This design was run with modified .lib files in place of the original ASAP7 PDK's. Gate delays, capacitances and power were changed (see the excerpt below), so these are not the results of the original ASAP7. The PDK's .lef, .gds and wire RC files are unchanged.

--- config.mk ---
export PLATFORM = asap7
export DESIGN_NAME = fir_output_requantizer_flat
export DESIGN_NICKNAME = d
export VERILOG_FILES = /design/src/rtl/fir_req_pkg.sv /design/src/rtl/fir_output_requantizer_if.sv /design/src/rtl/req_sync_fifo.sv /design/src/rtl/fir_output_requantizer.sv /design/src/flat_wrapper.sv
export SDC_FILE = /design/constraint.sdc
export NUM_CORES = 1
export LEC_CHECK = 0
export BC_NLDM_LIB_FILES = /design/modified/asap7sc7p5t_AO_RVT_FF_nldm_211120.lib /design/modified/asap7sc7p5t_INVBUF_RVT_FF_nldm_220122.lib /design/modified/asap7sc7p5t_OA_RVT_FF_nldm_211120.lib /design/modified/asap7sc7p5t_SIMPLE_RVT_FF_nldm_211120.lib /design/modified/asap7sc7p5t_SEQ_RVT_FF_nldm_220123.lib
export BUFFER_PORTS_ARGS = -buffer_cell BUFx4_ASAP7_75t_R
export CORE_MARGIN = 1
export CORE_UTILIZATION = 50
export CORNER = BC
export DETAILED_ROUTE_END_ITERATION = 8
export PLACE_DENSITY = 0.69
export SLEW_MARGIN = 30
export SYNTH_ARGS = -nofsm -noshare
export SYNTH_HDL_FRONTEND = slang
export SYNTH_HIERARCHICAL = 1
export SYNTH_MINIMUM_KEEP_SIZE = 0
export SYNTH_SLANG_ARGS = --single-unit
--- constraint.sdc ---
# times in ps, capacitances in fF
create_clock -name clk -period 880 [get_ports clk]
set_input_delay 0 -clock clk [delete_from_list [all_inputs] [get_ports clk]]
set_output_delay 0 -clock clk [all_outputs]
set_load 1 [all_outputs]
--- src/rtl/fir_req_pkg.sv ---
// Shared constants for the FIR output requantizer.
// The constants describe the default N_DEF-bit instance; the top derives the same
// quantities from its own N and uses these values whenever N matches the default.
package fir_req_pkg;

    localparam int N_DEF = 16;
    localparam int IN_W  = 2 * N_DEF;
    localparam int MID_W = IN_W + 1;
    localparam int MAX_S = (2 ** (N_DEF - 1)) - 1;
    localparam int MIN_S = -(2 ** (N_DEF - 1));

endpackage

--- src/rtl/fir_output_requantizer_if.sv ---
// Input sample stream and output valid/ready stream of the requantizer.
// The slave modport is the requantizer's view; the master modport is the view of
// the FIR core and downstream consumer combined.
interface fir_output_requantizer_if
    import fir_req_pkg::*;
#(
    parameter int N       = N_DEF,
    parameter int SHIFT_W = 5
);
    logic               in_valid;
    logic [2*N-1:0]     in_data;
    logic [SHIFT_W-1:0] shift;
    logic               out_valid;
    logic               out_ready;
    logic [N-1:0]       out_data;

    modport master (
        output in_valid, in_data, shift, out_ready,
        input  out_valid, out_data
    );

    modport slave (
        input  in_valid, in_data, shift, out_ready,
        output out_valid, out_data
    );
endinterface

--- src/rtl/req_sync_fifo.sv ---
// Small synchronous FIFO with combinational head read.
// The caller only pushes when there is room or a pop happens in the same cycle.
// rdata reads as zero while empty so the output bus is quiet after reset.
module req_sync_fifo #(
    parameter int DEPTH = 4,
    parameter int WIDTH = 16,
    localparam int AW   = $clog2(DEPTH)
) (
    input  logic             clk,
    input  logic             rst,
    input  logic             push,
    input  logic [WIDTH-1:0] wdata,
    input  logic             pop,
    output logic [WIDTH-1:0] rdata,
    output logic [AW:0]      level,
    output logic             full,
    output logic             empty
);
    logic [WIDTH-1:0] mem [DEPTH];
    logic [AW-1:0]    wr_ptr_q, rd_ptr_q;
    logic [AW:0]      level_q;
    logic             do_pop;

    // Status and head read.
    always_comb begin
        empty  = (level_q == '0);
        full   = (level_q == (AW + 1)'(DEPTH));
        do_pop = pop && !empty;
        level  = level_q;
        rdata  = empty ? '0 : mem[rd_ptr_q];
    end

    // Storage array; contents need no reset since reads are masked while empty.
    always_ff @(posedge clk) begin
        if (push) begin
            mem[wr_ptr_q] <= wdata;
        end
    end

    // Pointers wrap naturally because DEPTH is a power of two.
    always_ff @(posedge clk or posedge rst) begin
        if (rst) begin
            wr_ptr_q <= '0;
            rd_ptr_q <= '0;
            level_q  <= '0;
        end else begin
            if (push) begin
                wr_ptr_q <= wr_ptr_q + AW'(1);
            end
            if (do_pop) begin
                rd_ptr_q <= rd_ptr_q + AW'(1);
            end
            unique case ({push, do_pop})
                2'b10:   level_q <= level_q + (AW + 1)'(1);
                2'b01:   level_q <= level_q - (AW + 1)'(1);
                default: level_q <= level_q;
            endcase
        end
    end
endmodule

--- src/rtl/fir_output_requantizer.sv ---
// FIR output requantizer: round-half-up arithmetic right shift, saturation to N
// bits, FIFO buffering with a valid/ready output, and sticky saturate/overflow flags.
// Optional feature macro: REQ_SAT_CNT_EN adds the saturating sat_count output.
module fir_output_requantizer
    import fir_req_pkg::*;
#(
    parameter int N       = N_DEF,
    parameter int DEPTH   = 4,
    parameter int SHIFT_W = 5
) (
    input  logic                   clk,
    input  logic                   rst,
    fir_output_requantizer_if.slave bus,
    output logic [$clog2(DEPTH):0] level,
    output logic                   sat_flag,
    output logic                   ovf_flag,
    input  logic                   clr_flags
`ifdef REQ_SAT_CNT_EN
    ,
    output logic [15:0]            sat_count
`endif
);
    // Package constants are the default-width values of these derived quantities.
    localparam int W0 = (N == N_DEF) ? IN_W : 2 * N;
    localparam int W1 = (N == N_DEF) ? MID_W : W0 + 1;
    localparam logic signed [W1-1:0] SAT_MAX = (N == N_DEF) ? W1'(MAX_S)
        : {{(W1 - N + 1){1'b0}}, {(N - 1){1'b1}}};
    localparam logic signed [W1-1:0] SAT_MIN = (N == N_DEF) ? W1'(MIN_S)
        : {{(W1 - N + 1){1'b1}}, {(N - 1){1'b0}}};

    logic signed [W1-1:0] ext, rnd, rounded;
    logic                 s1_valid_q;
    logic signed [W1-1:0] s1_data_q;
    logic                 sat_hi, sat_lo, sat;
    logic [N-1:0]         s2_data;
    logic                 pop, wr_ok, drop, sat_evt;
    logic                 fifo_full, fifo_empty;
    logic [N-1:0]         fifo_rdata;
    logic                 sat_flag_q, ovf_flag_q;

    // Stage 1 datapath: sign-extend, add half an LSB of the result, shift.
    // One extra bit keeps the rounding add from wrapping at the positive limit.
    always_comb begin
        ext     = {bus.in_data[W0-1], bus.in_data};
        rnd     = (bus.shift != '0) ? (W1'(1) << (bus.shift - SHIFT_W'(1))) : '0;
        rounded = (ext + rnd) >>> bus.shift;
    end

    // Stage 1 register; shift only matters here, so later changes cannot touch it.
    always_ff @(posedge clk or posedge rst) begin
        if (rst) begin
            s1_valid_q <= 1'b0;
            s1_data_q  <= '0;
        end else begin
            s1_valid_q <= bus.in_valid;
            if (bus.in_valid) begin
                s1_data_q <= rounded;
            end
        end
    end

    // Stage 2: clamp, and decide whether the FIFO takes the sample this cycle.
    always_comb begin
        sat_hi  = (s1_data_q > SAT_MAX);
        sat_lo  = (s1_data_q < SAT_MIN);
        sat     = sat_hi || sat_lo;
        s2_data = sat_hi ? SAT_MAX[N-1:0] : (sat_lo ? SAT_MIN[N-1:0] : s1_data_q[N-1:0]);
        pop     = !fifo_empty && bus.out_ready;
        // A pop in the same cycle frees the slot even when full.
        wr_ok   = s1_valid_q && (!fifo_full || pop);
        drop    = s1_valid_q && !wr_ok;
        // Dropped samples never count as saturated.
        sat_evt = wr_ok && sat;
    end

    req_sync_fifo #(
        .DEPTH (DEPTH),
        .WIDTH (N)
    ) u_fifo (
        .clk   (clk),
        .rst   (rst),
        .push  (wr_ok),
        .wdata (s2_data),
        .pop   (pop),
        .rdata (fifo_rdata),
        .level (level),
        .full  (fifo_full),
        .empty (fifo_empty)
    );

    // Output stream straight from the FIFO head.
    always_comb begin
        bus.out_valid = !fifo_empty;
        bus.out_data  = fifo_rdata;
    end

    // Sticky flags; a set event in the clearing cycle wins over the clear.
    always_ff @(posedge clk or posedge rst) begin
        if (rst) begin
            sat_flag_q <= 1'b0;
            ovf_flag_q <= 1'b0;
        end else begin
            if (clr_flags) begin
                sat_flag_q <= 1'b0;
                ovf_flag_q <= 1'b0;
            end
            if (sat_evt) begin
                sat_flag_q <= 1'b1;
            end
            if (drop) begin
                ovf_flag_q <= 1'b1;
            end
        end
    end

    assign sat_flag = sat_flag_q;
    assign ovf_flag = ovf_flag_q;

`ifdef REQ_SAT_CNT_EN
    logic [15:0] sat_cnt_q;

    // Saturated-sample counter; stops at all-ones, clear plus increment gives 1.
    always_ff @(posedge clk or posedge rst) begin
        if (rst) begin
            sat_cnt_q <= '0;
        end else if (clr_flags) begin
            sat_cnt_q <= sat_evt ? 16'd1 : 16'd0;
        end else if (sat_evt && (sat_cnt_q != 16'hFFFF)) begin
            sat_cnt_q <= sat_cnt_q + 16'd1;
        end
    end

    assign sat_count = sat_cnt_q;
`endif
endmodule

--- src/flat_wrapper.sv ---
// flat-port wrapper written by rule: the top's interface ports become plain ports
module fir_output_requantizer_flat import fir_req_pkg::*;
#(
    parameter int N       = N_DEF,
    parameter int DEPTH   = 4,
    parameter int SHIFT_W = 5
)
  (clk, rst, level, sat_flag, ovf_flag, clr_flags, bus_in_valid, bus_in_data, bus_shift, bus_out_ready, bus_out_valid, bus_out_data);
  fir_output_requantizer_if #(.N(N), .SHIFT_W(SHIFT_W)) bus_i ();
  input  logic clk;
  input  logic rst;
  output logic [$clog2(DEPTH):0] level;
  output logic sat_flag;
  output logic ovf_flag;
  input  logic clr_flags;
  input wire logic [$bits(bus_i.in_valid)-1:0] bus_in_valid;
  input wire logic [$bits(bus_i.in_data)-1:0] bus_in_data;
  input wire logic [$bits(bus_i.shift)-1:0] bus_shift;
  input wire logic [$bits(bus_i.out_ready)-1:0] bus_out_ready;
  output wire logic [$bits(bus_i.out_valid)-1:0] bus_out_valid;
  output wire logic [$bits(bus_i.out_data)-1:0] bus_out_data;
  assign bus_i.in_valid = bus_in_valid;
  assign bus_i.in_data = bus_in_data;
  assign bus_i.shift = bus_shift;
  assign bus_i.out_ready = bus_out_ready;
  assign bus_out_valid = bus_i.out_valid;
  assign bus_out_data = bus_i.out_data;
  fir_output_requantizer #(.N(N), .DEPTH(DEPTH), .SHIFT_W(SHIFT_W)) u_core (.clk(clk), .rst(rst), .bus(bus_i), .level(level), .sat_flag(sat_flag), .ovf_flag(ovf_flag), .clr_flags(clr_flags));
endmodule
--- asap7_excerpts/config.mk ---
# From asap7/config.mk (excerpt)
# The design's config.mk overrides what is set with ?=.
export DONT_USE_CELLS          = *x1p*_ASAP7* *xp*_ASAP7*
export DONT_USE_CELLS          += SDF* ICG*
export MIN_ROUTING_LAYER       ?= M2
export MIN_CLK_ROUTING_LAYER   ?= M4
export MAX_ROUTING_LAYER       ?= M7
--- asap7_excerpts/tech.lef ---
# From asap7/lef/asap7_tech_1x_201209.lef (excerpt)
LAYER M2
  TYPE ROUTING ;
  DIRECTION HORIZONTAL ;
  WIDTH 0.018 ;
  PITCH 0.045 0.036 ;
END M2
LAYER M3
  TYPE ROUTING ;
  DIRECTION VERTICAL ;
  PITCH 0.036 ;
  WIDTH 0.018 ;
END M3
LAYER M4
  TYPE ROUTING ;
  DIRECTION HORIZONTAL ;
  PITCH 0.048 ;
  WIDTH 0.024 ;
END M4
LAYER M5
  TYPE ROUTING ;
  DIRECTION VERTICAL ;
  PITCH 0.048 ;
  WIDTH 0.024 ;
END M5
LAYER M6
  TYPE ROUTING ;
  DIRECTION HORIZONTAL ;
  PITCH 0.064 ;
  WIDTH 0.032 ;
END M6
LAYER M7
  TYPE ROUTING ;
  DIRECTION VERTICAL ;
  PITCH 0.064 ;
  WIDTH 0.032 ;
  TYPE ROUTING ;
  DIRECTION VERTICAL ;
END M7
# From asap7/lef/asap7sc7p5t_28_R_1x_220121a.lef (excerpt)
SITE asap7sc7p5t
  CLASS CORE ;
  SIZE 0.054 BY 0.270 ;
END asap7sc7p5t
--- asap7_excerpts/setRC.tcl ---
# From asap7/setRC.tcl (excerpt)
# kohm/um and fF/um, for estimates until the routed wires are extracted.
set_layer_rc -layer M2 -resistance 4.62311E-02 -capacitance 1.84542E-01
set_layer_rc -layer M3 -resistance 3.63251E-02 -capacitance 1.53955E-01
set_layer_rc -layer M4 -resistance 2.03083E-02 -capacitance 1.89434E-01
set_layer_rc -layer M5 -resistance 1.93005E-02 -capacitance 1.71593E-01
set_layer_rc -layer M6 -resistance 1.18619E-02 -capacitance 1.76146E-01
set_layer_rc -layer M7 -resistance 1.25311E-02 -capacitance 1.47030E-01
set_wire_rc -signal -resistance 3.23151E-02 -capacitance 1.73323E-01
set_wire_rc -clock -resistance 5.13971E-02 -capacitance 1.44549E-01
--- asap7_excerpts/modified/cells.lib ---
/* Modified .lib (not the original ASAP7 values) */
/* Excerpt of the modified library that the flow read. It holds, for a selection of cell families,
   the type with the most instances after synthesis (run 1). Some cells of the worst setup path
   after layout (run 1) are included. Some of that path's arcs have their delay table, with only the
   index points near the path's slews and loads. Where several tables fit an arc's edges, the
   slowest sets its delay; tables that set no delay on this path are left out. The other tables are
   samples, cut to their first index points. All files have the units and conditions of the first.
   Other cells, attributes and tables are omitted. */
/* /design/modified/asap7sc7p5t_AO_RVT_FF_nldm_211120.lib (modified) */
library (asap7sc7p5t_AO_RVT_FF_nldm_211120) {
  delay_model : table_lookup;
  capacitive_load_unit (1,ff);
  leakage_power_unit : "1pW";
  time_unit : "1ps";
  voltage_unit : "1V";
  input_threshold_pct_fall : 50;
  input_threshold_pct_rise : 50;
  nom_voltage : 0.77;
  output_threshold_pct_fall : 50;
  output_threshold_pct_rise : 50;
  slew_lower_threshold_pct_fall : 10;
  slew_lower_threshold_pct_rise : 10;
  slew_upper_threshold_pct_fall : 90;
  slew_upper_threshold_pct_rise : 90;
  lu_table_template (delay_template_7x7_x1) {
    variable_1 : input_net_transition;
    variable_2 : total_output_net_capacitance;
  }
  cell (AO21x1_ASAP7_75t_R) {
    area : 0.08748;
    leakage_power () {
      value : 130.404;
    }
    pin (Y) {
      direction : output;
      function : "(A1 * A2) + (B)";
      timing () {
        related_pin : "A2";
        timing_sense : positive_unate;
        timing_type : combinational;
        cell_fall (delay_template_7x7_x1) {
          index_1 ("40, 80, 160");
          index_2 ("5.76, 11.52, 23.04");
          values ( \
            "30.8875, 43.0201, 66.9631", \
            "35.9231, 48.1091, 72.2201", \
            "43.2873, 55.4366, 79.5238" \
          );
        }
      }
    }
    pin (A1) {
      direction : input;
      capacitance : 0.892812;
      rise_capacitance : 0.892812;
      fall_capacitance : 0.8807;
    }
    pin (A2) {
      direction : input;
      capacitance : 0.913209;
      rise_capacitance : 0.913209;
      fall_capacitance : 0.912961;
    }
    pin (B) {
      direction : input;
      capacitance : 0.913627;
      rise_capacitance : 0.902618;
      fall_capacitance : 0.913627;
    }
  }
}
/* /design/modified/asap7sc7p5t_INVBUF_RVT_FF_nldm_220122.lib (modified) */
library (asap7sc7p5t_INVBUF_RVT_FF_nldm_211120) {
  lu_table_template (delay_template_7x7_x1) {
    variable_1 : input_net_transition;
    variable_2 : total_output_net_capacitance;
  }
  cell (BUFx2_ASAP7_75t_R) {
    area : 0.0729;
    leakage_power () {
      value : 103.505;
    }
    pin (Y) {
      direction : output;
      function : "A";
    }
    pin (A) {
      direction : input;
      capacitance : 0.738614;
      rise_capacitance : 0.738614;
      fall_capacitance : 0.738184;
    }
  }
  cell (BUFx4_ASAP7_75t_R) {
    area : 0.10206;
    pin (Y) {
      direction : output;
      function : "A";
      timing () {
        related_pin : "A";
        timing_sense : positive_unate;
        timing_type : combinational;
        cell_rise (delay_template_7x7_x1) {
          index_1 ("5, 10, 20");
          index_2 ("46.08, 92.16, 184.32");
          values ( \
            "45.3664, 74.0636, 131.292", \
            "46.874, 75.6083, 132.771", \
            "49.6815, 78.3785, 135.624" \
          );
        }
      }
    }
    pin (A) {
      direction : input;
      capacitance : 0.744916;
      rise_capacitance : 0.744916;
      fall_capacitance : 0.744306;
    }
  }
  cell (INVx1_ASAP7_75t_R) {
    area : 0.04374;
    leakage_power () {
      value : 57.4045;
    }
    pin (Y) {
      direction : output;
      function : "!A";
      timing () {
        related_pin : "A";
        timing_sense : negative_unate;
        timing_type : combinational;
        cell_rise (delay_template_7x7_x1) {
          index_1 ("5, 10, 20");
          index_2 ("0.72, 1.44, 2.88");
          values ( \
            "3.39772, 4.68966, 7.21948", \
            "4.36463, 5.78979, 8.30821", \
            "5.73298, 7.62604, 10.609" \
          );
        }
      }
    }
    pin (A) {
      direction : input;
      capacitance : 1.03925;
      rise_capacitance : 1.03919;
      fall_capacitance : 1.03925;
    }
  }
}
/* /design/modified/asap7sc7p5t_OA_RVT_FF_nldm_211120.lib (modified) */
library (asap7sc7p5t_OA_RVT_FF_nldm_211120) {
  lu_table_template (delay_template_7x7_x1) {
    variable_1 : input_net_transition;
    variable_2 : total_output_net_capacitance;
  }
  power_lut_template (power_template_7x7_x1) {
    variable_1 : input_transition_time;
    variable_2 : total_output_net_capacitance;
  }
  cell (OA211x2_ASAP7_75t_R) {
    area : 0.11664;
    pin (Y) {
      direction : output;
      function : "(A1 * B * C) + (A2 * B * C)";
      timing () {
        related_pin : "B";
        timing_sense : positive_unate;
        timing_type : combinational;
        when : "(A1 * A2 * C)";
        cell_fall (delay_template_7x7_x1) {
          index_1 ("5, 10, 20");
          index_2 ("1.44, 2.88, 5.76");
          values ( \
            "18.6668, 20.7684, 24.1067", \
            "19.8228, 21.922, 25.268", \
            "22.106, 24.2082, 27.5555" \
          );
        }
      }
    }
    pin (A1) {
      direction : input;
      capacitance : 0.735986;
      rise_capacitance : 0.729829;
      fall_capacitance : 0.735986;
    }
    pin (A2) {
      direction : input;
      capacitance : 0.77577;
      rise_capacitance : 0.775291;
      fall_capacitance : 0.77577;
    }
    pin (B) {
      direction : input;
      capacitance : 0.594343;
      rise_capacitance : 0.594343;
      fall_capacitance : 0.585196;
    }
    pin (C) {
      direction : input;
      capacitance : 0.608275;
      rise_capacitance : 0.608275;
      fall_capacitance : 0.597233;
    }
  }
  cell (OA21x2_ASAP7_75t_R) {
    area : 0.10206;
    leakage_power () {
      value : 143.256;
    }
    pin (Y) {
      direction : output;
      function : "(A1 * B) + (A2 * B)";
      internal_power () {
        related_pin : "B";
        when : "(!A1 * A2)";
        rise_power (power_template_7x7_x1) {
          index_1 ("5, 10");
          index_2 ("1.44, 2.88");
          values ( \
            "0.128238, 0.134173", \
            "0.124753, 0.130294" \
          );
        }
      }
    }
    pin (A1) {
      direction : input;
      capacitance : 0.840966;
      rise_capacitance : 0.829763;
      fall_capacitance : 0.840966;
    }
    pin (A2) {
      direction : input;
      capacitance : 0.881946;
      rise_capacitance : 0.881946;
      fall_capacitance : 0.881853;
    }
    pin (B) {
      direction : input;
      capacitance : 0.865397;
      rise_capacitance : 0.865397;
      fall_capacitance : 0.855783;
    }
  }
}
/* /design/modified/asap7sc7p5t_SIMPLE_RVT_FF_nldm_211120.lib (modified) */
library (asap7sc7p5t_SIMPLE_RVT_FF_nldm_250407) {
  lu_table_template (delay_template_7x7) {
    variable_1 : input_net_transition;
    variable_2 : total_output_net_capacitance;
  }
  power_lut_template (power_template_7x7) {
    variable_1 : input_transition_time;
    variable_2 : total_output_net_capacitance;
  }
  cell (AND2x2_ASAP7_75t_R) {
    area : 0.08748;
    cell_leakage_power : 94.1312;
    leakage_power () {
      value : 94.1312;
    }
    pin (Y) {
      direction : output;
      function : "(A * B)";
    }
    pin (A) {
      direction : input;
      capacitance : 0.791738;
      rise_capacitance : 0.791738;
      fall_capacitance : 0.77593;
    }
    pin (B) {
      direction : input;
      capacitance : 0.807815;
      rise_capacitance : 0.806595;
      fall_capacitance : 0.807815;
    }
  }
  cell (AND3x1_ASAP7_75t_R) {
    area : 0.08748;
    pin (Y) {
      direction : output;
      function : "(A * B * C)";
      timing () {
        related_pin : "C";
        timing_sense : positive_unate;
        timing_type : combinational;
        cell_fall (delay_template_7x7) {
          index_1 ("10, 20");
          index_2 ("11.52, 23.04, 46.08");
          values ( \
            "31.3684, 52.9447, 96.0765", \
            "33.7564, 55.3318, 98.4215" \
          );
        }
      }
    }
    pin (A) {
      direction : input;
      capacitance : 0.914651;
      rise_capacitance : 0.913391;
      fall_capacitance : 0.914651;
    }
    pin (B) {
      direction : input;
      capacitance : 0.857426;
      rise_capacitance : 0.857426;
      fall_capacitance : 0.841786;
    }
    pin (C) {
      direction : input;
      capacitance : 0.903584;
      rise_capacitance : 0.903584;
      fall_capacitance : 0.886869;
    }
  }
  cell (FAx1_ASAP7_75t_R) {
    area : 0.20412;
    cell_leakage_power : 157.064;
    leakage_power () {
      value : 157.064;
    }
    pin (CON) {
      direction : output;
      function : "(!A * !B) + (!A * !CI) + (!B * !CI)";
      timing () {
        related_pin : "A";
        timing_sense : negative_unate;
        timing_type : combinational;
        cell_rise (delay_template_7x7) {
          index_1 ("5, 10, 20");
          index_2 ("0.72, 1.44, 2.88");
          values ( \
            "9.12997, 11.5869, 16.4468", \
            "10.0103, 12.4755, 17.3497", \
            "11.6206, 14.0856, 18.9722" \
          );
        }
      }
    }
    pin (SN) {
      direction : output;
      function : "(A * B * !CI) + (A * !B * CI) + (!A * B * CI) + (!A * !B * !CI)";
    }
    pin (A) {
      direction : input;
      capacitance : 2.04328;
      rise_capacitance : 2.04328;
      fall_capacitance : 2.0414;
    }
    pin (B) {
      direction : input;
      capacitance : 2.24198;
      rise_capacitance : 2.23871;
      fall_capacitance : 2.24198;
    }
    pin (CI) {
      direction : input;
      capacitance : 1.65129;
      rise_capacitance : 1.64904;
      fall_capacitance : 1.65129;
    }
  }
  cell (NAND2x1_ASAP7_75t_R) {
    area : 0.08748;
    cell_leakage_power : 105.883;
    leakage_power () {
      value : 105.883;
    }
    pin (Y) {
      direction : output;
      function : "(!A) + (!B)";
      timing () {
        related_pin : "A";
        timing_sense : negative_unate;
        timing_type : combinational;
        cell_fall (delay_template_7x7) {
          index_1 ("20, 40, 80");
          index_2 ("1.44, 2.88");
          values ( \
            "5.44478, 7.37968", \
            "6.49304, 8.82491", \
            "7.56179, 10.6508" \
          );
        }
      }
      internal_power () {
        related_pin : "B";
        rise_power (power_template_7x7) {
          index_1 ("5, 10, 20");
          index_2 ("0.72, 1.44, 2.88");
          values ( \
            "0.165755, 0.181224, 0.195377", \
            "0.151178, 0.164599, 0.180209", \
            "0.146025, 0.154054, 0.164825" \
          );
        }
      }
    }
    pin (A) {
      direction : input;
      capacitance : 1.44583;
      rise_capacitance : 1.44583;
      fall_capacitance : 1.40072;
    }
    pin (B) {
      direction : input;
      capacitance : 1.44794;
      rise_capacitance : 1.44578;
      fall_capacitance : 1.44794;
    }
  }
  cell (NOR2x1_ASAP7_75t_R) {
    area : 0.08748;
    cell_leakage_power : 86.2411;
    leakage_power () {
      value : 86.2411;
    }
    pin (Y) {
      direction : output;
      function : "(!A * !B)";
      timing () {
        related_pin : "A";
        timing_sense : negative_unate;
        timing_type : combinational;
        cell_fall (delay_template_7x7) {
          index_1 ("40, 80, 160");
          index_2 ("23.04, 46.08");
          values ( \
            "70.3589, 123.718", \
            "83.3349, 136.721", \
            "107.691, 162.808" \
          );
        }
      }
    }
    pin (A) {
      direction : input;
      capacitance : 1.23107;
      rise_capacitance : 1.18961;
      fall_capacitance : 1.23107;
    }
    pin (B) {
      direction : input;
      capacitance : 1.24773;
      rise_capacitance : 1.24773;
      fall_capacitance : 1.24552;
    }
  }
  cell (OR3x1_ASAP7_75t_R) {
    area : 0.08748;
    cell_leakage_power : 71.3506;
    leakage_power () {
      value : 71.3506;
    }
    pin (Y) {
      direction : output;
      function : "(A) + (B) + (C)";
    }
    pin (A) {
      direction : input;
      capacitance : 0.725601;
      rise_capacitance : 0.725601;
      fall_capacitance : 0.724238;
    }
    pin (B) {
      direction : input;
      capacitance : 0.680638;
      rise_capacitance : 0.667621;
      fall_capacitance : 0.680638;
    }
    pin (C) {
      direction : input;
      capacitance : 0.717357;
      rise_capacitance : 0.702811;
      fall_capacitance : 0.717357;
    }
  }
  cell (OR4x1_ASAP7_75t_R) {
    area : 0.10206;
    pin (Y) {
      direction : output;
      function : "(A) + (B) + (C) + (D)";
      timing () {
        related_pin : "C";
        timing_sense : positive_unate;
        timing_type : combinational;
        cell_fall (delay_template_7x7) {
          index_1 ("10, 20, 40, 80");
          index_2 ("0.72, 1.44");
          values ( \
            "26.1634, 29.0612", \
            "27.9481, 30.8423", \
            "30.9531, 33.9566", \
            "35.6449, 38.7265" \
          );
        }
      }
    }
    pin (A) {
      direction : input;
      capacitance : 0.729192;
      rise_capacitance : 0.729192;
      fall_capacitance : 0.727472;
    }
    pin (B) {
      direction : input;
      capacitance : 0.681146;
      rise_capacitance : 0.66838;
      fall_capacitance : 0.681146;
    }
    pin (C) {
      direction : input;
      capacitance : 0.679691;
      rise_capacitance : 0.665629;
      fall_capacitance : 0.679691;
    }
    pin (D) {
      direction : input;
      capacitance : 0.699792;
      rise_capacitance : 0.684504;
      fall_capacitance : 0.699792;
    }
  }
  cell (TIEHIx1_ASAP7_75t_R) {
    area : 0.04374;
    cell_leakage_power : 1.04646;
    leakage_power () {
      value : 1.04646;
    }
    pin (H) {
      direction : output;
      function : "1";
    }
  }
  cell (XNOR2x2_ASAP7_75t_R) {
    area : 0.16038;
    cell_leakage_power : 243.897;
    leakage_power () {
      value : 243.897;
    }
    pin (Y) {
      direction : output;
      function : "(A * B) + (!A * !B)";
      timing () {
        related_pin : "B";
        timing_sense : positive_unate;
        timing_type : combinational;
        when : "A";
        cell_fall (delay_template_7x7) {
          index_1 ("5, 10, 20");
          index_2 ("2.88, 5.76");
          values ( \
            "15.6379, 18.7805", \
            "16.4278, 19.5736", \
            "17.9986, 21.1542" \
          );
        }
      }
    }
    pin (A) {
      direction : input;
      capacitance : 1.49349;
      rise_capacitance : 1.48465;
      fall_capacitance : 1.49349;
    }
    pin (B) {
      direction : input;
      capacitance : 1.39979;
      rise_capacitance : 1.39979;
      fall_capacitance : 1.26714;
    }
  }
}
/* /design/modified/asap7sc7p5t_SEQ_RVT_FF_nldm_220123.lib (modified) */
library (asap7sc7p5t_SEQ_RVT_FF_nldm_220123) {
  lu_table_template (delay_template_7x7) {
    variable_1 : input_net_transition;
    variable_2 : total_output_net_capacitance;
  }
  power_lut_template (passive_power_template_7x1) {
    variable_1 : input_transition_time;
  }
  cell (DFFHQNx1_ASAP7_75t_R) {
    area : 0.2916;
    leakage_power () {
      value : 162.754;
    }
    pin (QN) {
      direction : output;
      function : "IQN";
      timing () {
        related_pin : "CLK";
        timing_sense : non_unate;
        timing_type : rising_edge;
        cell_rise (delay_template_7x7) {
          index_1 ("5, 10");
          index_2 ("0.72, 1.44");
          values ( \
            "24.9786, 27.4438", \
            "26.1426, 28.5783" \
          );
        }
      }
    }
    pin (CLK) {
      direction : input;
      capacitance : 0.574211;
      rise_capacitance : 0.569194;
      fall_capacitance : 0.574211;
      internal_power () {
        when : "(!D * !QN)";
        fall_power (passive_power_template_7x1) {
          index_1 ("5, 10");
          values ( \
            "0.47446, 0.47063" \
          );
        }
      }
    }
    pin (D) {
      direction : input;
      capacitance : 0.683485;
      rise_capacitance : 0.683485;
      fall_capacitance : 0.681182;
    }
    ff (IQN,IQNN) {
      clocked_on : "CLK";
      next_state : "!D";
    }
  }
}
(results with the modified .lib)
== Use of the excerpt's cells after synthesis (run 1) ==
{| class="wikitable"
|+ Cells by type
! cell type !! number !! area (um^2)
|-
| NAND2x1 || 111 || 9.710
|-
| INVx1 || 108 || 4.724
|-
| BUFx2 || 103 || 7.509
|-
| AO21x1 || 102 || 8.923
|-
| OA21x2 || 95 || 9.696
|-
| OA211x2 || 91 || 10.614
|-
| AND2x2 || 77 || 6.736
|-
| OR3x1 || 71 || 6.211
|-
| DFFHQNx1 || 64 || 18.662
|-
| AND3x1 || 59 || 5.161
|-
| XNOR2x2 || 52 || 8.340
|-
| NOR2x1 || 49 || 4.287
|-
| OR4x1 || 45 || 4.593
|-
| TIEHIx1 || 2 || 0.087
|-
| FAx1 || 1 || 0.204
|-
| other types (40) || 421 || 67.957
|-
| total || 1,451 || 173.415
|}

== Worst setup path after layout (run 1), arc by arc ==
With extracted wires. A load is pins plus wire; the timer also models wire resistance, so a delay can differ from the table's value at that load.

* Kind: in2reg
* Arrival at the input port: 0.0 ps

{| class="wikitable"
|+ Arcs
! cell type !! pins !! edges !! wire delay to the input (ps) !! input slew (ps) !! fanout !! load (fF) !! cell delay (ps)
|-
| BUFx4 || A->Y || rise->rise || 0.1 || 0.2 || 60 || 68.61 || 46.7
|-
| NOR2x1 || A->Y || rise->fall || 21.4 || 128.1 || 26 || 32.39 || 112.8
|-
| AND2x2 || B->Y || fall->fall || 14.3 || 198.8 || 1 || 1.35 || 35.2
|-
| XNOR2x2 || B->Y || fall->fall || 0.1 || 9.9 || 4 || 5.55 || 18.8
|-
| NOR2x1 || A->Y || fall->rise || 1.2 || 15.1 || 6 || 7.13 || 25.6
|-
| AND5x1 || C->Y || rise->rise || 0.7 || 46.2 || 3 || 4.55 || 35.8
|-
| NAND2x1 || A->Y || rise->fall || 0.6 || 28.6 || 2 || 2.82 || 7.8
|-
| AO21x1 || B->Y || fall->fall || 0.1 || 11.6 || 3 || 3.04 || 20.3
|-
| AND3x1 || C->Y || fall->fall || 0.5 || 17.5 || 14 || 16.12 || 39.6
|-
| AO21x1 || A2->Y || fall->fall || 2.0 || 72.0 || 5 || 5.99 || 35.0
|-
| OR4x1 || C->Y || fall->fall || 0.3 || 31.7 || 1 || 0.79 || 30.0
|-
| OA211x2 || B->Y || fall->fall || 0.1 || 12.0 || 1 || 0.96 || 19.6
|-
| AO21x1 || B->Y || fall->fall || 0.0 || 7.6 || 1 || 0.80 || 14.2
|}

* Arrival time: 482.7 ps
* Data required time: 925.0 ps
* Slack: 442.3 ps

(results with the modified .lib)
==> metrics.txt, run 1 <==
# TYPE chip_impl_metric gauge
chip_impl_metric{name="maxClockFrequency",unit="MHz"} 2280
chip_impl_info{name="synth_area_leaders",value="DFFHQNx1 11%, DFFASRHQNx1 9.2%, OA211x2 6.1%"} 1
chip_impl_info{name="most-common-layout-cells",value="111 x NAND2x1, 108 x INVx1, 102 x AO21x1"} 1
chip_impl_info{name="hold_start",value="clr_flags"} 1
chip_impl_info{name="worst_hold_path.endpoint",value="u_core/sat_flag$_DFFE_PP0P_"} 1
chip_impl_metric{name="place.detailed.hpwl",unit="mm"} 3.30
chip_impl_metric{name="syn_area_per_cell",unit="µm²"} 0.120
chip_impl_metric{name="overflow",unit=""} 0
chip_impl_metric{name="post_synth_inst_count",unit=""} 1451
chip_impl_info{name="post-synth-top-area-cell",value="DFFHQNx1"} 1
chip_impl_metric{name="worst_reg2reg_setup_slack",unit="ps"} 563
chip_impl_metric{name="worst_skew_pair.late_latency",unit="ps"} 50
chip_impl_metric{name="cts.sink_count",unit=""} 106
chip_impl_metric{name="placeableCoreArea",unit="µm²"} 341
chip_impl_metric{name="ir_worst_vdd",unit="V"} 0.00208
chip_impl_metric{name="io_pins",unit=""} 64
chip_impl_metric{name="distinct_cells_synth",unit=""} 55
chip_impl_metric{name="fp.dieArea",unit="µm²"} 425
chip_impl_metric{name="totalPowerFinal",unit="mW"} 0.913
chip_impl_info{name="worst_setup_path_start_kind",value="input pin"} 1
chip_impl_metric{name="placementRows",unit=""} 68
chip_impl_metric{name="worst_endpoint_required_time",unit="ps"} 925
chip_impl_metric{name="cell_count_of_the_worst_reg_to_reg_path",unit=""} 10
chip_impl_metric{name="synth-async-reset-ratio",unit=""} 0.396
chip_impl_metric{name="floorplan.die.height",unit="µm"} 20.6
chip_impl_metric{name="grt_first_pass_wirelength",unit="mm"} 6.92
chip_impl_metric{name="place.gp.congestion",unit=""} 0.642
chip_impl_metric{name="yosysSeqAreaShare",unit=""} 0.199
chip_impl_metric{name="detailedRoute.firstPassIterationCount",unit=""} 4
chip_impl_metric{name="effective_utilization_at_floorplan",unit=""} 0.508
chip_impl_metric{name="final.setup_skew",unit="ps"} 3.46
chip_impl_metric{name="maxCapViolations",unit=""} 0
chip_impl_metric{name="vias_in_the_first_global_route",unit=""} 12448
chip_impl_metric{name="clock_tree.htree_level_count",unit=""} 3
chip_impl_info{name="reg2reg_from",value="u_core/u_fifo/level[0]$_DFFE_PP0P_"} 1
chip_impl_metric{name="yosysTopAreaCellShare",unit=""} 0.108
chip_impl_metric{name="die_width",unit="µm"} 20.6
chip_impl_metric{name="finalSetupViolCount",unit=""} 0
chip_impl_info{name="worst_setup_path_end_kind",value="register"} 1
chip_impl_info{name="worst-setup-path-type",value="in2reg"} 1
chip_impl_metric{name="nNetsFinal",unit=""} 1506
chip_impl_metric{name="timing.hold.worst_path_depth",unit=""} 6
chip_impl_metric{name="antennaDiodeCount",unit=""} 0
chip_impl_metric{name="timing.setup.tns",unit="ps"} 0
chip_impl_metric{name="ys_warn_count",unit=""} 34
chip_impl_info{name="result_of_the_run",value="finished, final reports clean"} 1
chip_impl_metric{name="post_route_cells_drive_above_1_share",unit=""} 0.366
chip_impl_metric{name="crit_path_max_fanout",unit=""} 60
chip_impl_metric{name="synth-seq-cells",unit=""} 106
chip_impl_metric{name="clk_pin_slew",unit="ps"} 24
chip_impl_info{name="root_buffer",value="BUFx4"} 1
chip_impl_metric{name="synthesis.area",unit="µm²"} 173
chip_impl_metric{name="routed_via_count",unit=""} 14669
chip_impl_metric{name="critical_path_arrival",unit="ps"} 483
chip_impl_info{name="most_frequent_standard_cell_in_the_layout_excluding_fill_and_tap_cells",value="NAND2x1"} 1
chip_impl_metric{name="grt_max_degree",unit=""} 68
chip_impl_metric{name="timing.final.max_slew_violations",unit=""} 0
chip_impl_metric{name="synthToLayoutAreaGrowth",unit="%"} 3.35
chip_impl_metric{name="post_cts.resized_instances",unit=""} 0
chip_impl_metric{name="finalCriticalPeriod",unit="ps"} 438
chip_impl_metric{name="relative_max_transition_margin",unit=""} 0.319
chip_impl_metric{name="final_cycle_utilization_of_the_critical_path",unit=""} 0.497
chip_impl_metric{name="dr.first_iter.drc_count",unit=""} 411
chip_impl_metric{name="post_drt_via_cell_ratio",unit=""} 9.15
chip_impl_metric{name="power.leakage",unit="nW"} 141
chip_impl_metric{name="worstMarginPinSlew",unit="ps"} 218
chip_impl_metric{name="route.antenna.remaining_nets",unit=""} 0
chip_impl_info{name="ys.flop_type",value="DFFHQNx1"} 1
chip_impl_metric{name="route.final.wire_length",unit="mm"} 4.62
chip_impl_info{name="hold_path.class",value="in2reg"} 1
chip_impl_metric{name="cts_buffers",unit=""} 9
chip_impl_metric{name="max-clock-path-buffers",unit=""} 2
chip_impl_metric{name="p_per_area",unit="mW/mm²"} 5090
chip_impl_metric{name="post_drt_wl_per_cell",unit="µm"} 2.88
chip_impl_info{name="rr_endpoint",value="u_core/u_fifo/mem[1][0]$_DFFE_PP_"} 1
chip_impl_metric{name="drcViolationCount",unit=""} 0
chip_impl_metric{name="final_hold_viol_count",unit=""} 0
chip_impl_metric{name="port_buffers",unit=""} 63
chip_impl_metric{name="grt.total_usage",unit=""} 0.126
chip_impl_info{name="grt_setup_unrepaired",value="false"} 1
chip_impl_info{name="tritoncts",value="done"} 1
stage by stage:
stage / area [µm²] / hold WS (ps) / instances / utilization / setup WS (ps)
4_1_cts: 179 / 0.805 / 1602 / 0.524 / 451
6_report: 179 / 3.35 / 1604 / 0.526 / 442
2_1_floorplan: 175 / -7.38 / 1491 / - / 479
5_1_grt: 179 / 1.51 / 1604 / 0.526 / 441
3_3_place_gp: 176 / 17.5 / 1569 / 0.515 / 402
3_5_place_dp: 176 / 17.6 / 1573 / 0.517 / 400
area by class of cell:
class	count	area [µm²]
fill	1850	162
inverter	111	4.90
multi-input combinational	1107	124
sequential	106	34.6
tap	136	3.97
timing repair buffer	86	8.89
clock inverter	6	0.554
clock buffer	10	0.991
tie	42	1.84
kinds of logic (layout without fill, tap and decap cells):
kind of cell / after synthesis / count (layout) / share of synthesized area
xor gates and xnor gates: 67 / 67 / 0.0622
other: 2 / 42 / 0.000504
adders and majority gates: 2 / 2 / 0.00193
and+or+nand+nor: 544 / 544 / 0.297
AOI/OAI and AO/OA: 494 / 494 / 0.351
DFF: 106 / 106 / 0.199
buffers and inverters: 236 / 213 / 0.0879
repair_timing:
item | CTS | global route
endpoints found under the hold margin | 27 | 0
hold buffers | 13 | 0
endpoints found under the setup margin | 0 | 0
setup buffers | 0 | 0
registers in the layout (all words and copies together) (netlist names):
register	count
u_core/ovf_flag	1
u_core/s1_valid_q	1
u_core/u_fifo/mem	64
u_core/u_fifo/rd_ptr_q	2
u_core/sat_flag	1
u_core/s1_data_q	32
u_core/u_fifo/wr_ptr_q	2
u_core/u_fifo/level	3
worst max-delay path: stages:
cell and delay, ps:
BUFx4 47, NOR2x1 113, AND2x2 35, XNOR2x2 19
NOR2x1 26, AND5x1 36, NAND2x1 8, AO21x1 20
AND3x1 40, AO21x1 35, OR4x1 30, OA211x2 20
AO21x1 14
report_power, final:
part | switching (mW) | leakage (nW) | total (mW) | internal, mW
Clock | 0.0770 | 1.61 | 0.101 | 0.0242
Sequential | 0.0806 | 15.8 | 0.273 | 0.192
Combinational | 0.323 | 124 | 0.539 | 0.216
per-layer routing:
metal / wire, µm / global-route usage / vias to the layer above
M3: 2290 / 0.261 / 1174
M2: 1740 / 0.304 / 8084
M7: 0 / 0 / -
M1: - / - / 5312
M6: 1 / 0 / 0
M5: 90 / 0.0211 / 2
M4: 502 / 0.0225 / 97
Yosys cell counts (all sizes together) (28+ instances only):
cell type  count
OA21          95
NOR2          51
AND3          62
OR2           28
AO21         115
AOI21         37
INV          111
BUF          125
OR4           46
NAND2        112
DFFHQN        64
AND2          78
OR3           71
XNOR2         55
DFFASRHQN     42
OA211         91
AND4          56
worst max-delay path by stage:
| stage | to | slack [ps] | startpoint | depth (start not counted) |
|---|---|---|---|---|
| 2_1_floorplan | u_core/s1_data_q[9]$_DFFE_PP0P_ | 479 | bus_shift[0] | 18 |
| 3_3_place_gp | u_core/s1_data_q[29]$_DFFE_PP0P_ | 402 | bus_shift[2] | 13 |
| 3_5_place_dp | u_core/s1_data_q[29]$_DFFE_PP0P_ | 400 | bus_shift[2] | 13 |
| 4_1_cts | u_core/s1_data_q[29]$_DFFE_PP0P_ | 451 | bus_shift[2] | 13 |
| 5_1_grt | u_core/s1_data_q[29]$_DFFE_PP0P_ | 441 | bus_shift[1] | 13 |
| 6_report | u_core/s1_data_q[29]$_DFFE_PP0P_ | 442 | bus_shift[1] | 13 |
Note: power is estimated with default switching activity, not from simulation.
==> run 2, diff against run 1 <==
- PLACE_DENSITY: 0.69 -> 0.72
- clock period: 880 -> 400 ps (I/O delays scaled with it)
(results with the modified .lib)
==> run 2 against run 1 <==
Compared with the run above: sequential power rose by 130%; design area grew 1.4%; utilization rose by 0.76 points; flip-flop and latch count did not move; clock power grew 120%; cell count rose by 1.7%.
==> metrics.txt, run 2 (synthesis results as in run 1) <==
# TYPE chip_impl_metric gauge
chip_impl_info{name="result_of_the_run",value="finished, final reports clean"} 1
chip_impl_metric{name="cts_buffers",unit=""} 9
chip_impl_metric{name="final.setup_skew",unit="ps"} 5.70
chip_impl_metric{name="largest_reg_flops",unit=""} 64
chip_impl_metric{name="combinationalPowerShare",unit=""} 0.578
chip_impl_metric{name="cts.repair_timing.setup_buffer_count",unit=""} 0
chip_impl_metric{name="critical_path_arrival",unit="ps"} 375
chip_impl_metric{name="internal_power",unit="mW"} 0.956
chip_impl_info{name="most-common-layout-cells",value="111 x NAND2x1, 108 x INVx1, 102 x AO21x1"} 1
chip_impl_info{name="tritoncts",value="done"} 1
chip_impl_metric{name="cell_count_of_the_worst_reg_to_reg_path",unit=""} 9
chip_impl_info{name="hold_path.class",value="in2async"} 1
chip_impl_metric{name="place.detailed.hpwl",unit="mm"} 3.43
chip_impl_metric{name="grt.total_usage",unit=""} 0.124
chip_impl_metric{name="floorplan.die.height",unit="µm"} 20.6
chip_impl_metric{name="maxCapViolations",unit=""} 0
chip_impl_metric{name="dr.first_iter.drc_count",unit=""} 499
chip_impl_metric{name="route.antenna.remaining_nets",unit=""} 0
chip_impl_metric{name="overflow",unit=""} 0
chip_impl_metric{name="post_cts.resized_instances",unit=""} 0
chip_impl_metric{name="relative_max_transition_margin",unit=""} 0.420
chip_impl_info{name="registers.top_by_ff_count",value="u_core/u_fifo/mem"} 1
chip_impl_metric{name="worst_skew_pair.late_latency",unit="ps"} 51
chip_impl_metric{name="worst_endpoint_required_time",unit="ps"} 444
chip_impl_info{name="worst-setup-path-type",value="in2reg"} 1
chip_impl_metric{name="fp.dieArea",unit="µm²"} 425
chip_impl_metric{name="route.final.wire_length",unit="mm"} 4.53
chip_impl_metric{name="p_per_area",unit="mW/mm²"} 11100
chip_impl_info{name="root_buffer",value="BUFx4"} 1
chip_impl_metric{name="die_width",unit="µm"} 20.6
chip_impl_info{name="grt_setup_unrepaired",value="false"} 1
chip_impl_info{name="worst_setup_path_start_kind",value="input pin"} 1
chip_impl_metric{name="effective_utilization_at_floorplan",unit=""} 0.508
chip_impl_metric{name="timing.final.max_slew_violations",unit=""} 0
chip_impl_metric{name="final_hold_viol_count",unit=""} 0
chip_impl_metric{name="post-route-worst-setup-slack",unit="ps"} 69.7
chip_impl_metric{name="worst_reg2reg_setup_slack",unit="ps"} 121
chip_impl_metric{name="routed_via_count",unit=""} 14757
chip_impl_metric{name="clk_pin_slew",unit="ps"} 27
chip_impl_metric{name="power_frac_seq",unit=""} 0.311
chip_impl_metric{name="synthToLayoutAreaGrowth",unit="%"} 4.84
chip_impl_metric{name="detailedRoute.firstPassIterationCount",unit=""} 4
chip_impl_metric{name="antennaDiodeCount",unit=""} 0
chip_impl_metric{name="clock_tree.htree_level_count",unit=""} 3
chip_impl_metric{name="port_buffers",unit=""} 63
chip_impl_metric{name="post_drt_wl_per_cell",unit="µm"} 2.78
chip_impl_metric{name="place.gp.congestion",unit=""} 0.622
chip_impl_metric{name="drcViolationCount",unit=""} 0
chip_impl_metric{name="post_route_cells_drive_above_1_share",unit=""} 0.378
chip_impl_metric{name="placementRows",unit=""} 68
chip_impl_metric{name="nNetsFinal",unit=""} 1533
chip_impl_metric{name="final_cycle_utilization_of_the_critical_path",unit=""} 0.826
chip_impl_metric{name="switching_share",unit=""} 0.525
chip_impl_info{name="worst_setup_path_end_kind",value="register"} 1
chip_impl_metric{name="worstMarginPinSlew",unit="ps"} 186
chip_impl_metric{name="power.share.clock",unit=""} 0.111
chip_impl_metric{name="maxClockFrequency",unit="MHz"} 3030
chip_impl_metric{name="ir_worst_vdd",unit="V"} 0.00578
chip_impl_metric{name="power.leakage",unit="nW"} 144
chip_impl_metric{name="placeableCoreArea",unit="µm²"} 341
chip_impl_metric{name="finalHoldWorstSlack",unit="ps"} 2.15
chip_impl_metric{name="max-clock-path-buffers",unit=""} 2
chip_impl_metric{name="finalSetupViolCount",unit=""} 0
chip_impl_info{name="most_frequent_standard_cell_in_the_layout_excluding_fill_and_tap_cells",value="NAND2x1"} 1
chip_impl_metric{name="post_drt_via_cell_ratio",unit=""} 9.05
chip_impl_metric{name="place_ws",unit="ps"} 29.8
chip_impl_metric{name="timing.setup.tns",unit="ps"} 0
chip_impl_metric{name="grt_first_pass_wirelength",unit="mm"} 6.86
chip_impl_info{name="rr_endpoint",value="u_core/u_fifo/mem[2][1]$_DFFE_PP_"} 1
chip_impl_metric{name="io_pins",unit=""} 64
chip_impl_metric{name="fin_area",unit="µm²"} 182
chip_impl_metric{name="place_area",unit="µm²"} 179
chip_impl_metric{name="grt_max_degree",unit=""} 45
chip_impl_metric{name="crit_path_max_fanout",unit=""} 35
chip_impl_metric{name="cts.sink_count",unit=""} 106
chip_impl_info{name="reg2reg_from",value="u_core/u_fifo/level[1]$_DFFE_PP0P_"} 1
chip_impl_metric{name="net-switching-power",unit="mW"} 1.06
chip_impl_metric{name="finalCriticalPeriod",unit="ps"} 330
chip_impl_metric{name="vias_in_the_first_global_route",unit=""} 12718
==> run 2: cell types whose count changed in the layout (fill, tap and decap cells not counted) <==
| cell | change |
|---|---|
| BUFx3 | +20 |
| BUFx6f | +7 |
| BUFx10 | -2 |
| BUFx2 | +2 |
| BUFx12 | -1 |
| BUFx4f | +1 |
| CKINVDCx5p33 | +1 |
| INVx3 | +1 |
| INVx4 | -1 |
| INVx6 | -1 |
==> run 2: critical path: stages <==
cell and delay [ps]:
BUFx4 26, INVx2 13, BUFx6f 23, OR4x2 49
XNOR2x1 20, OR4x1 35, OR4x1 32, AOI21x1 17
NOR3x1 21, AO21x1 18, OR4x1 40, AND2x2 18
AO221x1 23, OA211x2 18
==> run 2: worst max path at each step <==
stage | from | end
3_5_place_dp | bus_shift[2] | u_core/s1_data_q[9]$_DFFE_PP0P_
3_3_place_gp | bus_shift[2] | u_core/s1_data_q[9]$_DFFE_PP0P_
4_1_cts | bus_shift[4] | u_core/s1_data_q[11]$_DFFE_PP0P_
6_report | bus_shift[0] | u_core/s1_data_q[0]$_DFFE_PP0P_
2_1_floorplan | bus_shift[1] | u_core/s1_data_q[9]$_DFFE_PP0P_
5_1_grt | bus_shift[4] | u_core/s1_data_q[11]$_DFFE_PP0P_
==> run 2: final cells by class <==
type                            count  area, µm²
Clock buffer                       10       1.04
Clock inverter                      6      0.744
Fill cell                        1798        159
Inverter                          111       4.90
Multi-Input combinational cell   1107        124
Sequential cell                   106       34.6
Tap cell                          136       3.97
Tie cell                           42       1.84
Timing Repair Buffer              113       11.2
==> run 2: power groups by stage <==
stage               registers, mW  logic [mW]  clock network [mW]
floorplan                   0.545        1.05                   0
global placement            0.631        1.14                   0
detailed placement          0.635        1.15                   0
CTS                         0.625        1.16               0.223
global route                0.635        1.21               0.235
finish                      0.626        1.16               0.223
==> run 2: metal layers <==
metal,routed length [µm],share of wire,GRT usage
M4,606,0.13,0.0270
M2,1640,0.36,0.305
M6,0,0,0
M5,87,0.019,0.0193
M7,0,0,0
M3,2200,0.48,0.249
==> run 2: stage by stage <==
| stage | power (mW) | util | std cells |
|---|---|---|---|
| after global routing | 2.08 | 0.533 | 1631 |
| after floorplan | 1.59 | - | 1491 |
| after CTS | 2.01 | 0.533 | 1631 |
| final | 2.01 | 0.533 | 1631 |
| after detailed placement | 1.79 | 0.524 | 1599 |
| after global placement | 1.77 | 0.523 | 1597 |
==> run 2: what timing repair did <==
item                       in CTS  in global routing
hold endpoints to repair       30                  0
hold buffers                   16                  0
setup endpoints to repair       0                  0
==> run 3, diff against run 2 <==
- clock period: 400 -> 280 ps (I/O delays scaled with it)
(results with the modified .lib)
==> run 3 against run 2 <==
Compared with the run above: sequential share of layout area is 2.3 points lower; global-route usage increased by 0.95 points; utilization grew 7.2 points; sequential power up 33%; design area rose by 14%; worst hold slack better by 0.26 ps; largest cell class unchanged; register-to-register slack got worse by 89 ps; non-clock buffer count rose by 265; critical path depth up 2; worst setup slack got worse by 69 ps; clock power rose by 53%; via count rose by 9.1%.
==> metrics.txt, run 3 (synthesis results as in run 1) <==
# TYPE chip_impl_metric gauge
chip_impl_metric{name="route.final.wire_length",unit="mm"} 4.89
chip_impl_metric{name="worst_skew_pair.late_latency",unit="ps"} 51
chip_impl_metric{name="timing.critical_path.buf_inv",unit=""} 5
chip_impl_metric{name="grt_first_pass_wirelength",unit="mm"} 7.39
chip_impl_metric{name="place_area",unit="µm²"} 203
chip_impl_metric{name="place.detailed.hpwl",unit="mm"} 3.84
chip_impl_info{name="cell_mode_on_critical_path",value="BUFx6f"} 1
chip_impl_metric{name="io_pins",unit=""} 64
chip_impl_metric{name="place.gp.congestion",unit=""} 0.698
chip_impl_metric{name="timing.final.max_slew_violations",unit=""} 0
chip_impl_metric{name="final_cycle_utilization_of_the_critical_path",unit=""} 0.996
chip_impl_metric{name="placeableCoreArea",unit="µm²"} 341
chip_impl_metric{name="critical_path_arrival",unit="ps"} 325
chip_impl_metric{name="final_hold_viol_count",unit=""} 0
chip_impl_metric{name="port_buffers",unit=""} 63
chip_impl_metric{name="maxClockFrequency",unit="MHz"} 3590
chip_impl_info{name="root_buffer",value="BUFx4"} 1
chip_impl_metric{name="overflow",unit=""} 0
chip_impl_metric{name="wirelength_m2",unit="mm"} 1.66
chip_impl_metric{name="finalCriticalPeriod",unit="ps"} 279
chip_impl_metric{name="post_drt_wl_per_cell",unit="µm"} 2.58
chip_impl_metric{name="fp.dieArea",unit="µm²"} 425
chip_impl_info{name="worst_setup_path_start_kind",value="input pin"} 1
chip_impl_info{name="registers.top_by_ff_count",value="u_core/u_fifo/mem"} 1
chip_impl_metric{name="clk_pin_slew",unit="ps"} 28
chip_impl_metric{name="crit_path_max_fanout",unit=""} 11
chip_impl_info{name="grt_setup_unrepaired",value="true"} 1
chip_impl_metric{name="routed_via_count",unit=""} 16101
chip_impl_info{name="result_of_the_run",value="finished, final reports clean"} 1
chip_impl_info{name="reg2reg_from",value="u_core/u_fifo/level[0]$_DFFE_PP0P_"} 1
chip_impl_metric{name="largest_reg_flops",unit=""} 64
chip_impl_metric{name="final.setup_skew",unit="ps"} 5.25
chip_impl_metric{name="vias_in_the_first_global_route",unit=""} 14009
chip_impl_info{name="critPathSlowestCell",value="OR4x1"} 1
chip_impl_metric{name="fin_area",unit="µm²"} 206
chip_impl_metric{name="cts.sink_count",unit=""} 106
chip_impl_metric{name="maximum_cell_stage_delay_along_the_critical_path",unit="ps"} 42
chip_impl_info{name="worst-setup-path-type",value="in2reg"} 1
chip_impl_metric{name="m4WireLength",unit="µm"} 689
chip_impl_metric{name="post_route_cells_drive_above_1_share",unit=""} 0.474
chip_impl_metric{name="levels_on_crit_path",unit=""} 16
chip_impl_metric{name="drcViolationCount",unit=""} 0
chip_impl_info{name="startpoint",value="bus_shift[4]"} 1
chip_impl_metric{name="p_per_area",unit="mW/mm²"} 14600
chip_impl_metric{name="cts_buffers",unit=""} 9
chip_impl_metric{name="power.leakage",unit="nW"} 172
chip_impl_metric{name="maxCapViolations",unit=""} 0
chip_impl_metric{name="placementRows",unit=""} 68
chip_impl_metric{name="floorplan.die.height",unit="µm"} 20.6
chip_impl_metric{name="detailedRoute.firstPassIterationCount",unit=""} 6
chip_impl_info{name="most_frequent_standard_cell_in_the_layout_excluding_fill_and_tap_cells",value="BUFx3"} 1
chip_impl_metric{name="worstMarginPinSlew",unit="ps"} 169
chip_impl_metric{name="relative_max_transition_margin",unit=""} 0.470
chip_impl_metric{name="max-clock-path-buffers",unit=""} 2
chip_impl_info{name="most-common-layout-cells",value="273 x BUFx3, 111 x NAND2x1, 107 x INVx1"} 1
chip_impl_metric{name="post_drt_via_cell_ratio",unit=""} 8.49
chip_impl_metric{name="synthToLayoutAreaGrowth",unit="%"} 19.1
chip_impl_metric{name="route.antenna.remaining_nets",unit=""} 0
chip_impl_metric{name="cell_count_of_the_worst_reg_to_reg_path",unit=""} 8
chip_impl_metric{name="clock_tree.htree_level_count",unit=""} 3
chip_impl_metric{name="postLayoutCoreUtil",unit=""} 0.605
chip_impl_info{name="hold_path.class",value="in2async"} 1
chip_impl_metric{name="finalSetupViolCount",unit=""} 0
chip_impl_metric{name="wl_m3",unit="mm"} 2.41
chip_impl_info{name="worst_setup_path_end_kind",value="register"} 1
chip_impl_metric{name="antennaDiodeCount",unit=""} 0
chip_impl_metric{name="grt_max_degree",unit=""} 36
chip_impl_info{name="tritoncts",value="done"} 1
chip_impl_metric{name="effective_utilization_at_floorplan",unit=""} 0.508
chip_impl_metric{name="dr.first_iter.drc_count",unit=""} 467
chip_impl_info{name="cell_chain_critical_path",value="BUFx4 > BUFx3 > NOR2x1 > BUFx6f > AND4x1 > XOR2x2 > BUFx6f > AOI21x1 > OR4x1 > AO21x1 > AND3x1 > BUFx6f > AND2x2 > OR4x1 > AND2x2 > OA211x2"} 1
chip_impl_metric{name="nNetsFinal",unit=""} 1798
chip_impl_metric{name="worst_endpoint_required_time",unit="ps"} 326
chip_impl_metric{name="totalPowerFinal",unit="mW"} 3.02
chip_impl_metric{name="ir_worst_vdd",unit="V"} 0.0102
chip_impl_metric{name="grt.total_usage",unit=""} 0.133
chip_impl_info{name="critical-path-top-delay-family",value="simple AND/OR/NAND/NOR gates"} 1
chip_impl_metric{name="die_width",unit="µm"} 20.6
==> run 3: changes by cell type in the layout (fill, tap and decap cells not counted), moves of 2 or more <==
cell    change
BUFx6f     +16
INVx5       +2
BUFx2       -3
BUFx3     +249
BUFx4f      +4
INVx3       -2
BUFx4       -2
==> run 3: layout make-up <==
| class | count | area [µm²] |
|---|---|---|
| clock buffer | 10 | 1.09 |
| clock inverter | 6 | 0.816 |
| fill | 1771 | 135 |
| inverter | 111 | 4.96 |
| multi-input combinational | 1107 | 124 |
| sequential | 106 | 34.6 |
| tap | 136 | 3.97 |
| tie | 42 | 1.84 |
| timing repair buffer | 378 | 35.5 |
==> run 3: worst min-delay path: cells and delay by family <==
kind / cells / cell delay, ps
buf+inv: 6 / 73
==> run 3: power by group <==
group | switching (mW) | internal [mW]
logic | 1.09 | 0.762
registers | 0.228 | 0.604
clock network | 0.254 | 0.0871
total | 1.57 | 1.45
==> run 3: timing repair <==
action | 4_1_cts | 5_1_grt
gates resized for setup | 6 | 4
pin swaps | 14 | 14
hold buffers | 13 | 0
gates cloned | 0 | 1
endpoints found under the setup margin | 14 | 14
setup buffers | 1 | 5
hold endpoints to repair | 27 | 0
==> run 3: per-layer routing <==
| metal | global-route usage | vias up | part of all wire |
|---|---|---|---|
| M7 | 0.00118 | - | 0.0010 |
| M6 | 0 | 4 | 0 |
| M5 | 0.0251 | 4 | 0.025 |
| M4 | 0.0259 | 115 | 0.14 |
| M3 | 0.278 | 1353 | 0.49 |
| M2 | 0.315 | 8731 | 0.34 |
| M1 | - | 5894 | - |
==> run 3: path summary, 6_finish.rpt <==
path	slack, ps	endpoint
setup / recovery	1	u_core/s1_data_q[9]$_DFFE_PP0P_
hold / removal	2	u_core/u_fifo/rd_ptr_q[1]$_DFFE_PP0P_
setup reg to reg	32	u_core/u_fifo/mem[1][2]$_DFFE_PP_
hold reg to reg	31	u_core/s1_data_q[26]$_DFFE_PP0P_
max in group asynchronous	229	u_core/s1_data_q[4]$_DFFE_PP0P_
min in group clk	3	u_core/sat_flag$_DFFE_PP0P_
==> run 3: through the flow <==
step / hold WS, ps / setup WS (ps) / cells / TNS [ps]
final: 2.41 / 1.23 / 1896 / 0
after CTS: 1.17 / 0.992 / 1890 / 0
after global placement: 18.2 / -53.2 / 1860 / -1410
after global routing: 1.08 / -0.321 / 1896 / -0.321
after detailed placement: 18.1 / -57.1 / 1860 / -1516
after floorplan: -7.38 / -84.1 / 1491 / -1979
